## config.mk

```make
export PLATFORM = asap7
export DESIGN_NAME = vga_timing_generator
export DESIGN_NICKNAME = d
export VERILOG_FILES = /design/src/rtl/vga_timing_generator.sv
export SDC_FILE = /design/constraint.sdc
export NUM_CORES = 1
export LEC_CHECK = 0
export CORE_ASPECT_RATIO = 0.5
export CORE_MARGIN = 1
export CORE_UTILIZATION = 55
export CORNER = BC
export CTS_BUF_LIST = BUFx4_ASAP7_75t_R
export CTS_CLUSTER_DIAMETER = 8
export DETAILED_ROUTE_END_ITERATION = 8
export DONT_BUFFER_PORTS = 1
export GPL_TIMING_DRIVEN = 0
export PLACE_DENSITY = 0.76
export SLEW_MARGIN = 20
export SYNTH_ARGS = -nofsm -noshare
export SYNTH_HDL_FRONTEND = slang
export SYNTH_SLANG_ARGS = --single-unit
export TNS_END_PERCENT = 5
```

## constraint.sdc

```tcl
# times in ps, capacitances in fF
create_clock -name pixel_clk -period 220 [get_ports pixel_clk]
set_input_delay 55 -clock pixel_clk [delete_from_list [all_inputs] [get_ports pixel_clk]]
set_output_delay 55 -clock pixel_clk [all_outputs]
set_load 2 [all_outputs]
```

## src/rtl/vga_timing_generator.sv

```systemverilog
// rtl/vga_timing_generator.sv - parametrised VGA horizontal/vertical timing generator
module vga_timing_generator #(
  parameter int H_ACTIVE   = 640,
  parameter int H_FRONT    = 16,
  parameter int H_SYNC     = 96,
  parameter int H_BACK     = 48,
  parameter int V_ACTIVE   = 480,
  parameter int V_FRONT    = 10,
  parameter int V_SYNC     = 2,
  parameter int V_BACK     = 33,
  parameter bit H_SYNC_POL = 1'b0,
  parameter bit V_SYNC_POL = 1'b0,
  parameter int CNT_W      = 10,
  parameter int FRAME_W    = 8
) (
  input  logic               pixel_clk,
  input  logic               reset,
  input  logic               enable,
  output logic [CNT_W-1:0]   h_count,
  output logic [CNT_W-1:0]   v_count,
  output logic               hsync,
  output logic               vsync,
  output logic               display_on,
  output logic               line_end,
  output logic               frame_end,
  output logic [FRAME_W-1:0] frame_count
);

  localparam int H_TOTAL = H_ACTIVE + H_FRONT + H_SYNC + H_BACK;
  localparam int V_TOTAL = V_ACTIVE + V_FRONT + V_SYNC + V_BACK;

  localparam logic [CNT_W-1:0] H_LAST     = CNT_W'(H_TOTAL - 1);
  localparam logic [CNT_W-1:0] V_LAST     = CNT_W'(V_TOTAL - 1);
  localparam logic [CNT_W-1:0] H_ACT_END  = CNT_W'(H_ACTIVE);
  localparam logic [CNT_W-1:0] V_ACT_END  = CNT_W'(V_ACTIVE);
  localparam logic [CNT_W-1:0] HS_START   = CNT_W'(H_ACTIVE + H_FRONT);
  localparam logic [CNT_W-1:0] HS_END     = CNT_W'(H_ACTIVE + H_FRONT + H_SYNC);
  localparam logic [CNT_W-1:0] VS_START   = CNT_W'(V_ACTIVE + V_FRONT);
  localparam logic [CNT_W-1:0] VS_END     = CNT_W'(V_ACTIVE + V_FRONT + V_SYNC);

  logic               line_wrap;
  logic               frame_wrap;
  logic [CNT_W-1:0]   h_next;
  logic [CNT_W-1:0]   v_next;
  logic [FRAME_W-1:0] frame_next;
  logic               hsync_next;
  logic               vsync_next;
  logic               display_next;
  logic               line_end_next;
  logic               frame_end_next;

  // Next-state counts and the decodes of that next position, so registered
  // decodes line up with the registered counts without skew. The >= tests
  // pull any out-of-range count back to 0 on the next enabled edge.
  always_comb begin
    line_wrap  = (h_count >= H_LAST);
    frame_wrap = line_wrap && (v_count >= V_LAST);
    h_next     = line_wrap ? '0 : h_count + 1'b1;
    if (v_count > V_LAST) begin
      v_next = '0;
    end else if (line_wrap) begin
      v_next = (v_count >= V_LAST) ? '0 : v_count + 1'b1;
    end else begin
      v_next = v_count;
    end
    frame_next     = frame_wrap ? frame_count + 1'b1 : frame_count;
    hsync_next     = ((h_next >= HS_START) && (h_next < HS_END)) ? H_SYNC_POL : ~H_SYNC_POL;
    vsync_next     = ((v_next >= VS_START) && (v_next < VS_END)) ? V_SYNC_POL : ~V_SYNC_POL;
    display_next   = (h_next < H_ACT_END) && (v_next < V_ACT_END);
    line_end_next  = (h_next == H_LAST);
    frame_end_next = (h_next == H_LAST) && (v_next == V_LAST);
  end

  // Output registers; everything holds while enable is low, strobes included.
  always_ff @(posedge pixel_clk or negedge reset) begin
    if (!reset) begin
      h_count     <= '0;
      v_count     <= '0;
      frame_count <= '0;
      hsync       <= ~H_SYNC_POL;
      vsync       <= ~V_SYNC_POL;
      display_on  <= 1'b1;
      line_end    <= 1'b0;
      frame_end   <= 1'b0;
    end else if (enable) begin
      h_count     <= h_next;
      v_count     <= v_next;
      frame_count <= frame_next;
      hsync       <= hsync_next;
      vsync       <= vsync_next;
      display_on  <= display_next;
      line_end    <= line_end_next;
      frame_end   <= frame_end_next;
    end
  end

endmodule

```

==> flow_summary.toml, run 1 <==
[synthesis]
syn_avg_cell_area_um2 = 0.136
synth_top_area_share = 0.394
yosys_warnings = 1
netlist_top_cells_area = "DFFASRHQNx1 (39%), XNOR2x2 (6.1%), AO21x1 (5.0%), INVx1 (4.8%), OR3x1 (4.4%)"
syn_inst = 234
synthMostInstantiatedCell = "INVx1"
syn_area_um2 = 31.8
ys_ff_latch = 33
synthArstFlopShare = 1.00
synth_commonest_cells = "INVx1 (35), DFFASRHQNx1 (33), AO21x1 (18)"
synth_ff_type = "DFFASRHQNx1"
ys_types = 34
synth_largest_area_cell = "DFFASRHQNx1"
synth-seq-area-share = 0.394

[timing]
setup-violations-final = 8
fin_ws_ps = -18.6
max_freq_mhz = 4190
maxSlewHeadroom = 0.653
setup_tns_ps = -85.6
period_share = 1.08
worst_pin_slew_ps = 111
maxSlewViolCount = 0
finalHoldViolations = 0
min_period_ps = 239
skew_ps = 3.16
rsz0062_at_grt = "yes"

[drt]
via_per_inst = 7.33
vias = 2412
wl_m2_um = 235
ant_nets = 0
drt-pass1-iter-count = 4
finalWirelength_um = 634
drt_iter0_drc = 36
wl_m4_um = 77
wl_m3_um = 300
routedWlPerCell_um = 1.93
drc = 0

[floorplanning]
core_area_um2 = 54.9
die_h_um = 7.38
initial_core_util = 0.579
rows = 19
io_pins = 36
die_area_um2 = 94.0
die_w_um = 12.8

[setup_path]
max_stage_delay_ps = 44
crit_start = "h_count[4]$_DFFE_PN0P_"
crit-reg2reg-launch = "h_count[4]$_DFFE_PN0P_"
cp.arrival_ps = 277
worstSetupStartpointType = "flip-flop"
crit_type = "reg -> reg"
cpLargestDelayFamily = "simple AND/OR/NAND/NOR gates"
critPathBufInv = 2
crit_top_cell = "OR5x1"
end_kind = "flip-flop"
r2r_slack_ps = -19
reg2reg_depth = 8
reg2reg_to = "vsync$_DFFE_PN1P_"
cp.required_ps = 258
slowest_stage = "DFFASRHQNx1"
critPathMaxFanout = 5
worstPathCellList = "OR5x1 -> BUFx6f -> AO21x2 -> BUFx3 -> OR4x1 -> AO221x1 -> OR5x1 -> OA22x2"

[finish]
nFillCells = 283
finalInstanceArea_um2 = 36.7
area_growth_pct = 15.3
regArea_um2 = 12.5
utilization = 0.668
antenna_cells = 0
nets = 293
multi_input_area_um2 = 16.6
drive_above_1_share = 0.285

[pwr]
power-per-cell-area_mw_per_mm2 = 26900
ir_worst_vdd_v = 0.00928
leakage_nw = 20.6
p_total_w = 0.000986

[global_route]
grt_overflow = 0
grt_pass1_wl_um = 1030
grt_use_total = 0.0866
grt_pass1_vias = 2157
grt_max_degree = 34

[run]
cap_viol_max_count = 0

[min_path]
hold_class = "in -> async"

[run_status]
violations = "setup timing"
outcome = "finished with violations"

[place]
portBuffers = 0
hpwlAfterDp_um = 445
place_congestion = 0.558
placed_cell_area_um2 = 34.3

[cts]
ctsLongestPathBuffers = 2
cts_tree = "built"
cts_root_buf = "BUFx4"
clock_latency_ps = 42
numClockSinks = 33
cts_buffers = 5
clkSlewWorstSetupHoldPaths_ps = 17
cts_max_level = 2
==> registers in the layout, indices dropped and copies added, names as in the netlist <==
register	cells
h_count	10
v_count	10
frame_count	8
display_on	1
frame_end	1
hsync	1
line_end	1
vsync	1
==> cells in the final DEF (no fill, tap or decap), types with 7 or more instances in the layout <==
master and n:
OR3x1 15, INVx1 35, BUFx2 12, DFFASRHQNx1 33, OAI21x1 10, NAND2x1 8
AND2x2 7, NOR2x1 11, TIEHIx1 33, BUFx3 17, AO21x1 17, OR4x1 10
XNOR2x2 12, OA21x2 10, OR5x1 7
==> routing by layer <==
metal,global-route usage,share of wire
M7,0,0
M6,0,0
M5,0.0172,0.032
M4,0.0344,0.12
M3,0.175,0.47
M2,0.197,0.37
==> logic make-up (layout without fill, tap and decap cells) <==
| group | after synthesis | count (layout) | share of synthesized area |
|---|---|---|---|
| AOI/OAI and AO/OA | 61 | 61 | 0.223 |
| xor gates and xnor gates | 13 | 13 | 0.0661 |
| buffers and inverters | 50 | 75 | 0.0881 |
| DFF | 33 | 33 | 0.394 |
| other | 1 | 33 | 0.00138 |
| and+or+nand+nor | 76 | 76 | 0.228 |
==> worst max-delay path by stage <==
stage | to | slack, ps | depth (start not counted)
after detailed placement | frame_count[7]$_DFFE_PN0P_ | -43 | 7
final | vsync$_DFFE_PN1P_ | -19 | 8
after global placement | vsync$_DFFE_PN1P_ | -41 | 8
after global routing | vsync$_DFFE_PN1P_ | -22 | 8
after floorplan | frame_count[7]$_DFFE_PN0P_ | -29 | 7
after CTS | vsync$_DFFE_PN1P_ | -20 | 8
==> metrics by stage <==
| step | setup slack (ps) | hold slack, ps | std cells |
|---|---|---|---|
| after global routing | -21.9 | 33.6 | 329 |
| after CTS | -20.2 | 32.2 | 325 |
| after global placement | -41.0 | 36.1 | 304 |
| after floorplan | -28.7 | 29.2 | 266 |
| after detailed placement | -42.8 | 34.4 | 304 |
| final | -18.6 | 30.3 | 329 |
==> cell type report <==
cell class	instances	share of cell area
tie	33	0.0394
clock inverter	3	0.00477
multi-input combinational	150	0.452
buffer	15	0.0346
timing repair buffer	17	0.0418
tap	38	0.0302
sequential	33	0.341
clock buffer	5	0.0139
inverter	35	0.0418
==> report_power, final <==
part	total (W)	switching, W	leakage (nW)	internal, W
combinational	0.000534	0.000290	16.3	0.000244
clock	0.000139	0.0000800	0.478	0.0000588
sequential	0.000313	0.0000439	3.88	0.000270
total	0.000986	0.000414	20.6	0.000572
==> what timing repair did <==
item | 4_1_cts | 5_1_grt
hold buffers | 1 | 0
pin swaps | 11 | 7
setup buffers | 12 | 4
endpoints found under the hold margin | 33 | 0
gates resized for setup | 1 | 3
setup endpoints to repair | 22 | 17
Note: power is estimated with default switching activity, not from simulation.
==> run 2: changes to the inputs <==
--- a/config.mk
+++ b/config.mk
@@ -15,6 +15,7 @@
 export DONT_BUFFER_PORTS = 1
 export GPL_TIMING_DRIVEN = 0
 export PLACE_DENSITY = 0.76
+export SETUP_SLACK_MARGIN = 30.0
 export SLEW_MARGIN = 20
 export SYNTH_ARGS = -nofsm -noshare
 export SYNTH_HDL_FRONTEND = slang
==> flow_summary.toml, run 2 (synthesis results as in run 1) <==
[run_status]
outcome = "finished with violations"
violations = "setup timing"

[timing]
min_period_ps = 239
rsz0062_at_grt = "yes"
finalHoldViolations = 0
setup_tns_ps = -81.9
skew_ps = 2.93
setup-violations-final = 9
max_freq_mhz = 4190
period_share = 1.09
fin_ws_ps = -18.9
maxSlewHeadroom = 0.646
maxSlewViolCount = 0
worst_pin_slew_ps = 113

[finish]
final_cells = 329
antenna_cells = 0
area_growth_pct = 15.7
nets = 293
reg_top3 = "h_count x10, v_count x10, frame_count x8"
nFillCells = 291
utilization = 0.670
drive_above_1_share = 0.292
regArea_um2 = 12.5
layout_common_cells = "INVx1 (33), DFFASRHQNx1 (33), TIEHIx1 (33)"
multi_input_area_um2 = 16.6

[setup_path]
end_kind = "flip-flop"
worstPathCellList = "OR5x1 -> BUFx6f -> AO21x2 -> BUFx3 -> OR3x1 -> AO221x1 -> OR4x1 -> OA22x2"
max_stage_delay_ps = 44
worstSetupStartpointType = "flip-flop"
cp.arrival_ps = 277
cp.required_ps = 258
crit_type = "reg -> reg"
crit_start = "h_count[4]$_DFFE_PN0P_"
cpLargestDelayFamily = "simple AND/OR/NAND/NOR gates"
reg2reg_depth = 8
critPathBufInv = 2
worst-path-stages = 8
critPathMaxFanout = 6
crit-reg2reg-launch = "h_count[4]$_DFFE_PN0P_"
slowest_stage = "DFFASRHQNx1"

[pwr]
pwr-share-clk = 0.140
ir_worst_vdd_v = 0.00904
p_int_w = 0.000574
pwr-share-seq = 0.318
p_total_w = 0.000989
switchingPower_w = 0.000415
p_comb_frac = 0.542
switching_share = 0.420
power-per-cell-area_mw_per_mm2 = 26900
leakage_nw = 21.0

[cts]
cts_tree = "built"
numClockSinks = 33
clock_latency_ps = 41
cts_buffers = 5
ctsLongestPathBuffers = 2
cts_root_buf = "BUFx4"
clkSlewWorstSetupHoldPaths_ps = 17
cts_max_level = 2

[drt]
drc = 0
finalWirelength_um = 635
drt_iter0_drc = 53
ant_nets = 0
routedWlPerCell_um = 1.93
vias = 2424
drt-pass1-iter-count = 4
via_per_inst = 7.37

[run]
cap_viol_max_count = 0

[global_route]
grt_use_total = 0.0871
grt_max_degree = 34
grt_pass1_wl_um = 1030
grt_pass1_vias = 2155
grt_overflow = 0

[place]
dp_worst_setup_slack_ps = -42.8
place_congestion = 0.558
portBuffers = 0
hpwlAfterDp_um = 445
dp.cells = 304

[floorplanning]
rows = 19
core_area_um2 = 54.9
io_pins = 36
die_w_um = 12.8
initial_core_util = 0.579
die_h_um = 7.38
die_area_um2 = 94.0

[min_path]
hold_class = "in -> async"
run 2: changes by cell type in the layout (fill, tap and decap cells not counted):
cell	previous run	this run
INVx2	3	5
BUFx6f	3	4
BUFx3	17	18
INVx1	35	33
BUFx2	12	10
run 2: per-stage QoR:
step	hold slack, ps	area [µm²]
after global placement	36.1	34.3
after global routing	33.8	36.8
final	29.4	36.8
after CTS	32.2	36.4
after floorplan	29.2	33.2
after detailed placement	34.4	34.3
run 2: worst paths after layout:
path	endpoint	slack [ps]
setup / recovery	vsync$_DFFE_PN1P_	-19
hold / removal	line_end$_DFFE_PN0P_	29
setup reg to reg	vsync$_DFFE_PN1P_	-19
hold reg to reg	frame_end$_DFFE_PN0P_	40
max in group asynchronous	vsync$_DFFE_PN1P_	141
min in group pixel_clk	frame_end$_DFFE_PN0P_	40
run 2: repair_timing:
action                                 4_1_cts  5_1_grt
resized for setup                            6        4
setup endpoints to repair                   34       32
endpoints found under the hold margin       33        0
gates cloned                                 0        0
setup buffers                               12        4
hold buffers                                 1        0
pin swaps                                   20       12
run 2: worst register-to-register path, stage by stage, from the launching register on:
cell and delay [ps]:
DFFASRHQNx1 44, OR5x1 37, BUFx6f 16, AO21x2 24, BUFx3 17, OR3x1 23, AO221x1 22, OR4x1 31
OA22x2 22
run 2: power by group through the flow:
| stage | Sequential [W] | Combinational, W | Clock (W) |
|---|---|---|---|
| 2_1_floorplan | 0.000328 | 0.000424 | 0 |
| 6_report | 0.000315 | 0.000536 | 0.000138 |
| 3_5_place_dp | 0.000336 | 0.000458 | 0 |
| 4_1_cts | 0.000314 | 0.000527 | 0.000141 |
| 5_1_grt | 0.000318 | 0.000559 | 0.000148 |
| 3_3_place_gp | 0.000335 | 0.000454 | 0 |
run 2: layout make-up:
type,instances,share of cell area
plain buffers,15,0.0369
clock buffers,5,0.0139
flip-flops and latches,33,0.340
inverters,35,0.0424
tie cells,33,0.0393
repair buffers,17,0.0416
well taps,38,0.0301
multi-input cells,150,0.451
clock inverters,3,0.00476
run 2: metal layers:
layer  part of all wire  wire length (µm)  global-route usage
M3                 0.48               305               0.176
M6                    0                 0                   0
M4                 0.12                79              0.0340
M5                0.030                19              0.0167
M2                 0.36               230               0.198
M7                    0                 0                   0
==> run 3: changes to the inputs <==
--- a/config.mk
+++ b/config.mk
@@ -10,7 +10,7 @@
 export CORE_UTILIZATION = 55
 export CORNER = BC
 export CTS_BUF_LIST = BUFx4_ASAP7_75t_R
-export CTS_CLUSTER_DIAMETER = 8
+export CTS_CLUSTER_DIAMETER = 50
 export DETAILED_ROUTE_END_ITERATION = 8
 export DONT_BUFFER_PORTS = 1
 export GPL_TIMING_DRIVEN = 0
==> constraint.sdc (replaced) <==
# times in ps, capacitances in fF
create_clock -name pixel_clk -period 220 [get_ports pixel_clk]
set_input_delay 11 -clock pixel_clk [delete_from_list [all_inputs] [get_ports pixel_clk]]
set_output_delay 11 -clock pixel_clk [all_outputs]
set_load 2 [all_outputs]
==> flow_summary.toml, run 3 (synthesis results as in run 1) <==
[run_status]
outcome = "finished with violations"
violations = "setup timing"

[place]
dp.cells = 304
hpwlAfterDp_um = 445
place_congestion = 0.558
portBuffers = 0
dp_worst_setup_slack_ps = -42.8

[global_route]
grt_max_degree = 33
grt_pass1_vias = 2176
grt_overflow = 0
grt_pass1_wl_um = 1040
grt_use_total = 0.0875

[floorplanning]
die_h_um = 7.38
initial_core_util = 0.579
rows = 19
core_area_um2 = 54.9
io_pins = 36
die_area_um2 = 94.0
die_w_um = 12.8

[timing]
min_period_ps = 239
maxSlewViolCount = 0
setup-violations-final = 9
max_freq_mhz = 4190
finalHoldViolations = 0
skew_ps = 2.97
worst_pin_slew_ps = 110
fin_ws_ps = -18.9
maxSlewHeadroom = 0.657
rsz0062_at_grt = "yes"
period_share = 1.09

[setup_path]
reg2reg_depth = 8
crit-reg2reg-launch = "h_count[4]$_DFFE_PN0P_"
reg2reg_to = "vsync$_DFFE_PN1P_"
critPathMaxFanout = 6
worstSetupStartpointType = "flip-flop"
r2r_slack_ps = -19
end_kind = "flip-flop"
cp.required_ps = 258
crit_type = "reg -> reg"
cp.arrival_ps = 277

[finish]
area_growth_pct = 16.3
nFillCells = 291
regArea_um2 = 12.5
final_cells = 332
utilization = 0.674
antenna_cells = 0
reg_top3 = "h_count x10, v_count x10, frame_count x8"
layout_common_cells = "INVx1 (35), DFFASRHQNx1 (33), TIEHIx1 (33)"
final_common_cell = "INVx1"
drive_above_1_share = 0.293
nets = 296
multi_input_area_um2 = 16.6

[drt]
finalWirelength_um = 636
wl_m4_um = 78
drt-pass1-iter-count = 4
routedWlPerCell_um = 1.92
wl_m2_um = 234
drt_iter0_drc = 60
vias = 2430
ant_nets = 0
via_per_inst = 7.32
route.top_layer_used = "M5"
drc = 0
wl_m3_um = 304

[pwr]
ir_worst_vdd_v = 0.00903
switchingPower_w = 0.000414
p_comb_frac = 0.542
pwr-share-clk = 0.140
p_total_w = 0.000988
p_int_w = 0.000574
leakage_nw = 21.0
power-per-cell-area_mw_per_mm2 = 26700
pwr-share-seq = 0.318
switching_share = 0.419

[cts]
clock_latency_ps = 41
cts_root_buf = "BUFx4"
numClockSinks = 33
clkSlewWorstSetupHoldPaths_ps = 16
cts_tree = "built"
cts_max_level = 2
ctsLongestPathBuffers = 2
cts_buffers = 5

[min_path]
holdPathStages = 3
holdPathEnd = "h_count[6]$_DFFE_PN0P_"
hp-start = "enable"
hold_class = "in -> reg"

[run]
cap_viol_max_count = 0
run 3: routing by layer:
layer,vias to the layer above,GRT usage
M2,1342,0.199
M5,0,0.0167
M1,895,-
M6,0,0
M4,28,0.0340
M7,-,0
M3,165,0.177
run 3: worst max-delay path by stage:
stage / start / to / cells after the start
after floorplan: h_count[0]$_DFFE_PN0P_ / frame_count[7]$_DFFE_PN0P_ / 7
after global placement: h_count[0]$_DFFE_PN0P_ / vsync$_DFFE_PN1P_ / 8
after detailed placement: h_count[0]$_DFFE_PN0P_ / frame_count[7]$_DFFE_PN0P_ / 7
after CTS: h_count[4]$_DFFE_PN0P_ / vsync$_DFFE_PN1P_ / 8
after global routing: h_count[4]$_DFFE_PN0P_ / vsync$_DFFE_PN1P_ / 8
final: h_count[4]$_DFFE_PN0P_ / vsync$_DFFE_PN1P_ / 8
run 3: area by class of cell:
type                       count  area share
multi-input combinational    150       0.449
sequential                    33       0.338
timing repair buffer          20      0.0473
inverter                      35      0.0414
tie                           33      0.0391
buffer                        15      0.0367
tap                           38      0.0300
clock buffer                   5      0.0138
clock inverter                 3     0.00473
run 3: worst max-delay path: stages (launching register included):
cell         delay (ps)
DFFASRHQNx1          44
OR5x1                37
BUFx6f               16
AO21x2               23
BUFx3                16
OR3x1                22
AO221x1              22
OR4x1                31
OA22x2               22
run 3: power groups by stage:
stage | Combinational, W | Clock, W | Sequential, W
6_report | 0.000536 | 0.000138 | 0.000315
5_1_grt | 0.000559 | 0.000148 | 0.000318
4_1_cts | 0.000528 | 0.000141 | 0.000314
3_5_place_dp | 0.000458 | 0 | 0.000336
3_3_place_gp | 0.000454 | 0 | 0.000335
2_1_floorplan | 0.000424 | 0 | 0.000328
run 3: stage by stage:
| step | hold WS [ps] | TNS (ps) | instance area, µm² |
|---|---|---|---|
| 2_1_floorplan | -14.8 | -163 | 33.2 |
| 3_3_place_gp | -7.91 | -270 | 34.3 |
| 3_5_place_dp | -9.60 | -290 | 34.3 |
| 4_1_cts | 1.85 | -93.9 | 36.6 |
| 5_1_grt | 2.90 | -128 | 37.0 |
| 6_report | 3.02 | -85.2 | 37.0 |
run 3: repair_timing:
action	in CTS	in global routing
endpoints found under the setup margin	33	31
cloned	0	0
gates resized for setup	5	3
pin swaps	20	12
setup buffers	12	4
endpoints found under the hold margin	33	0
hold buffers	4	0
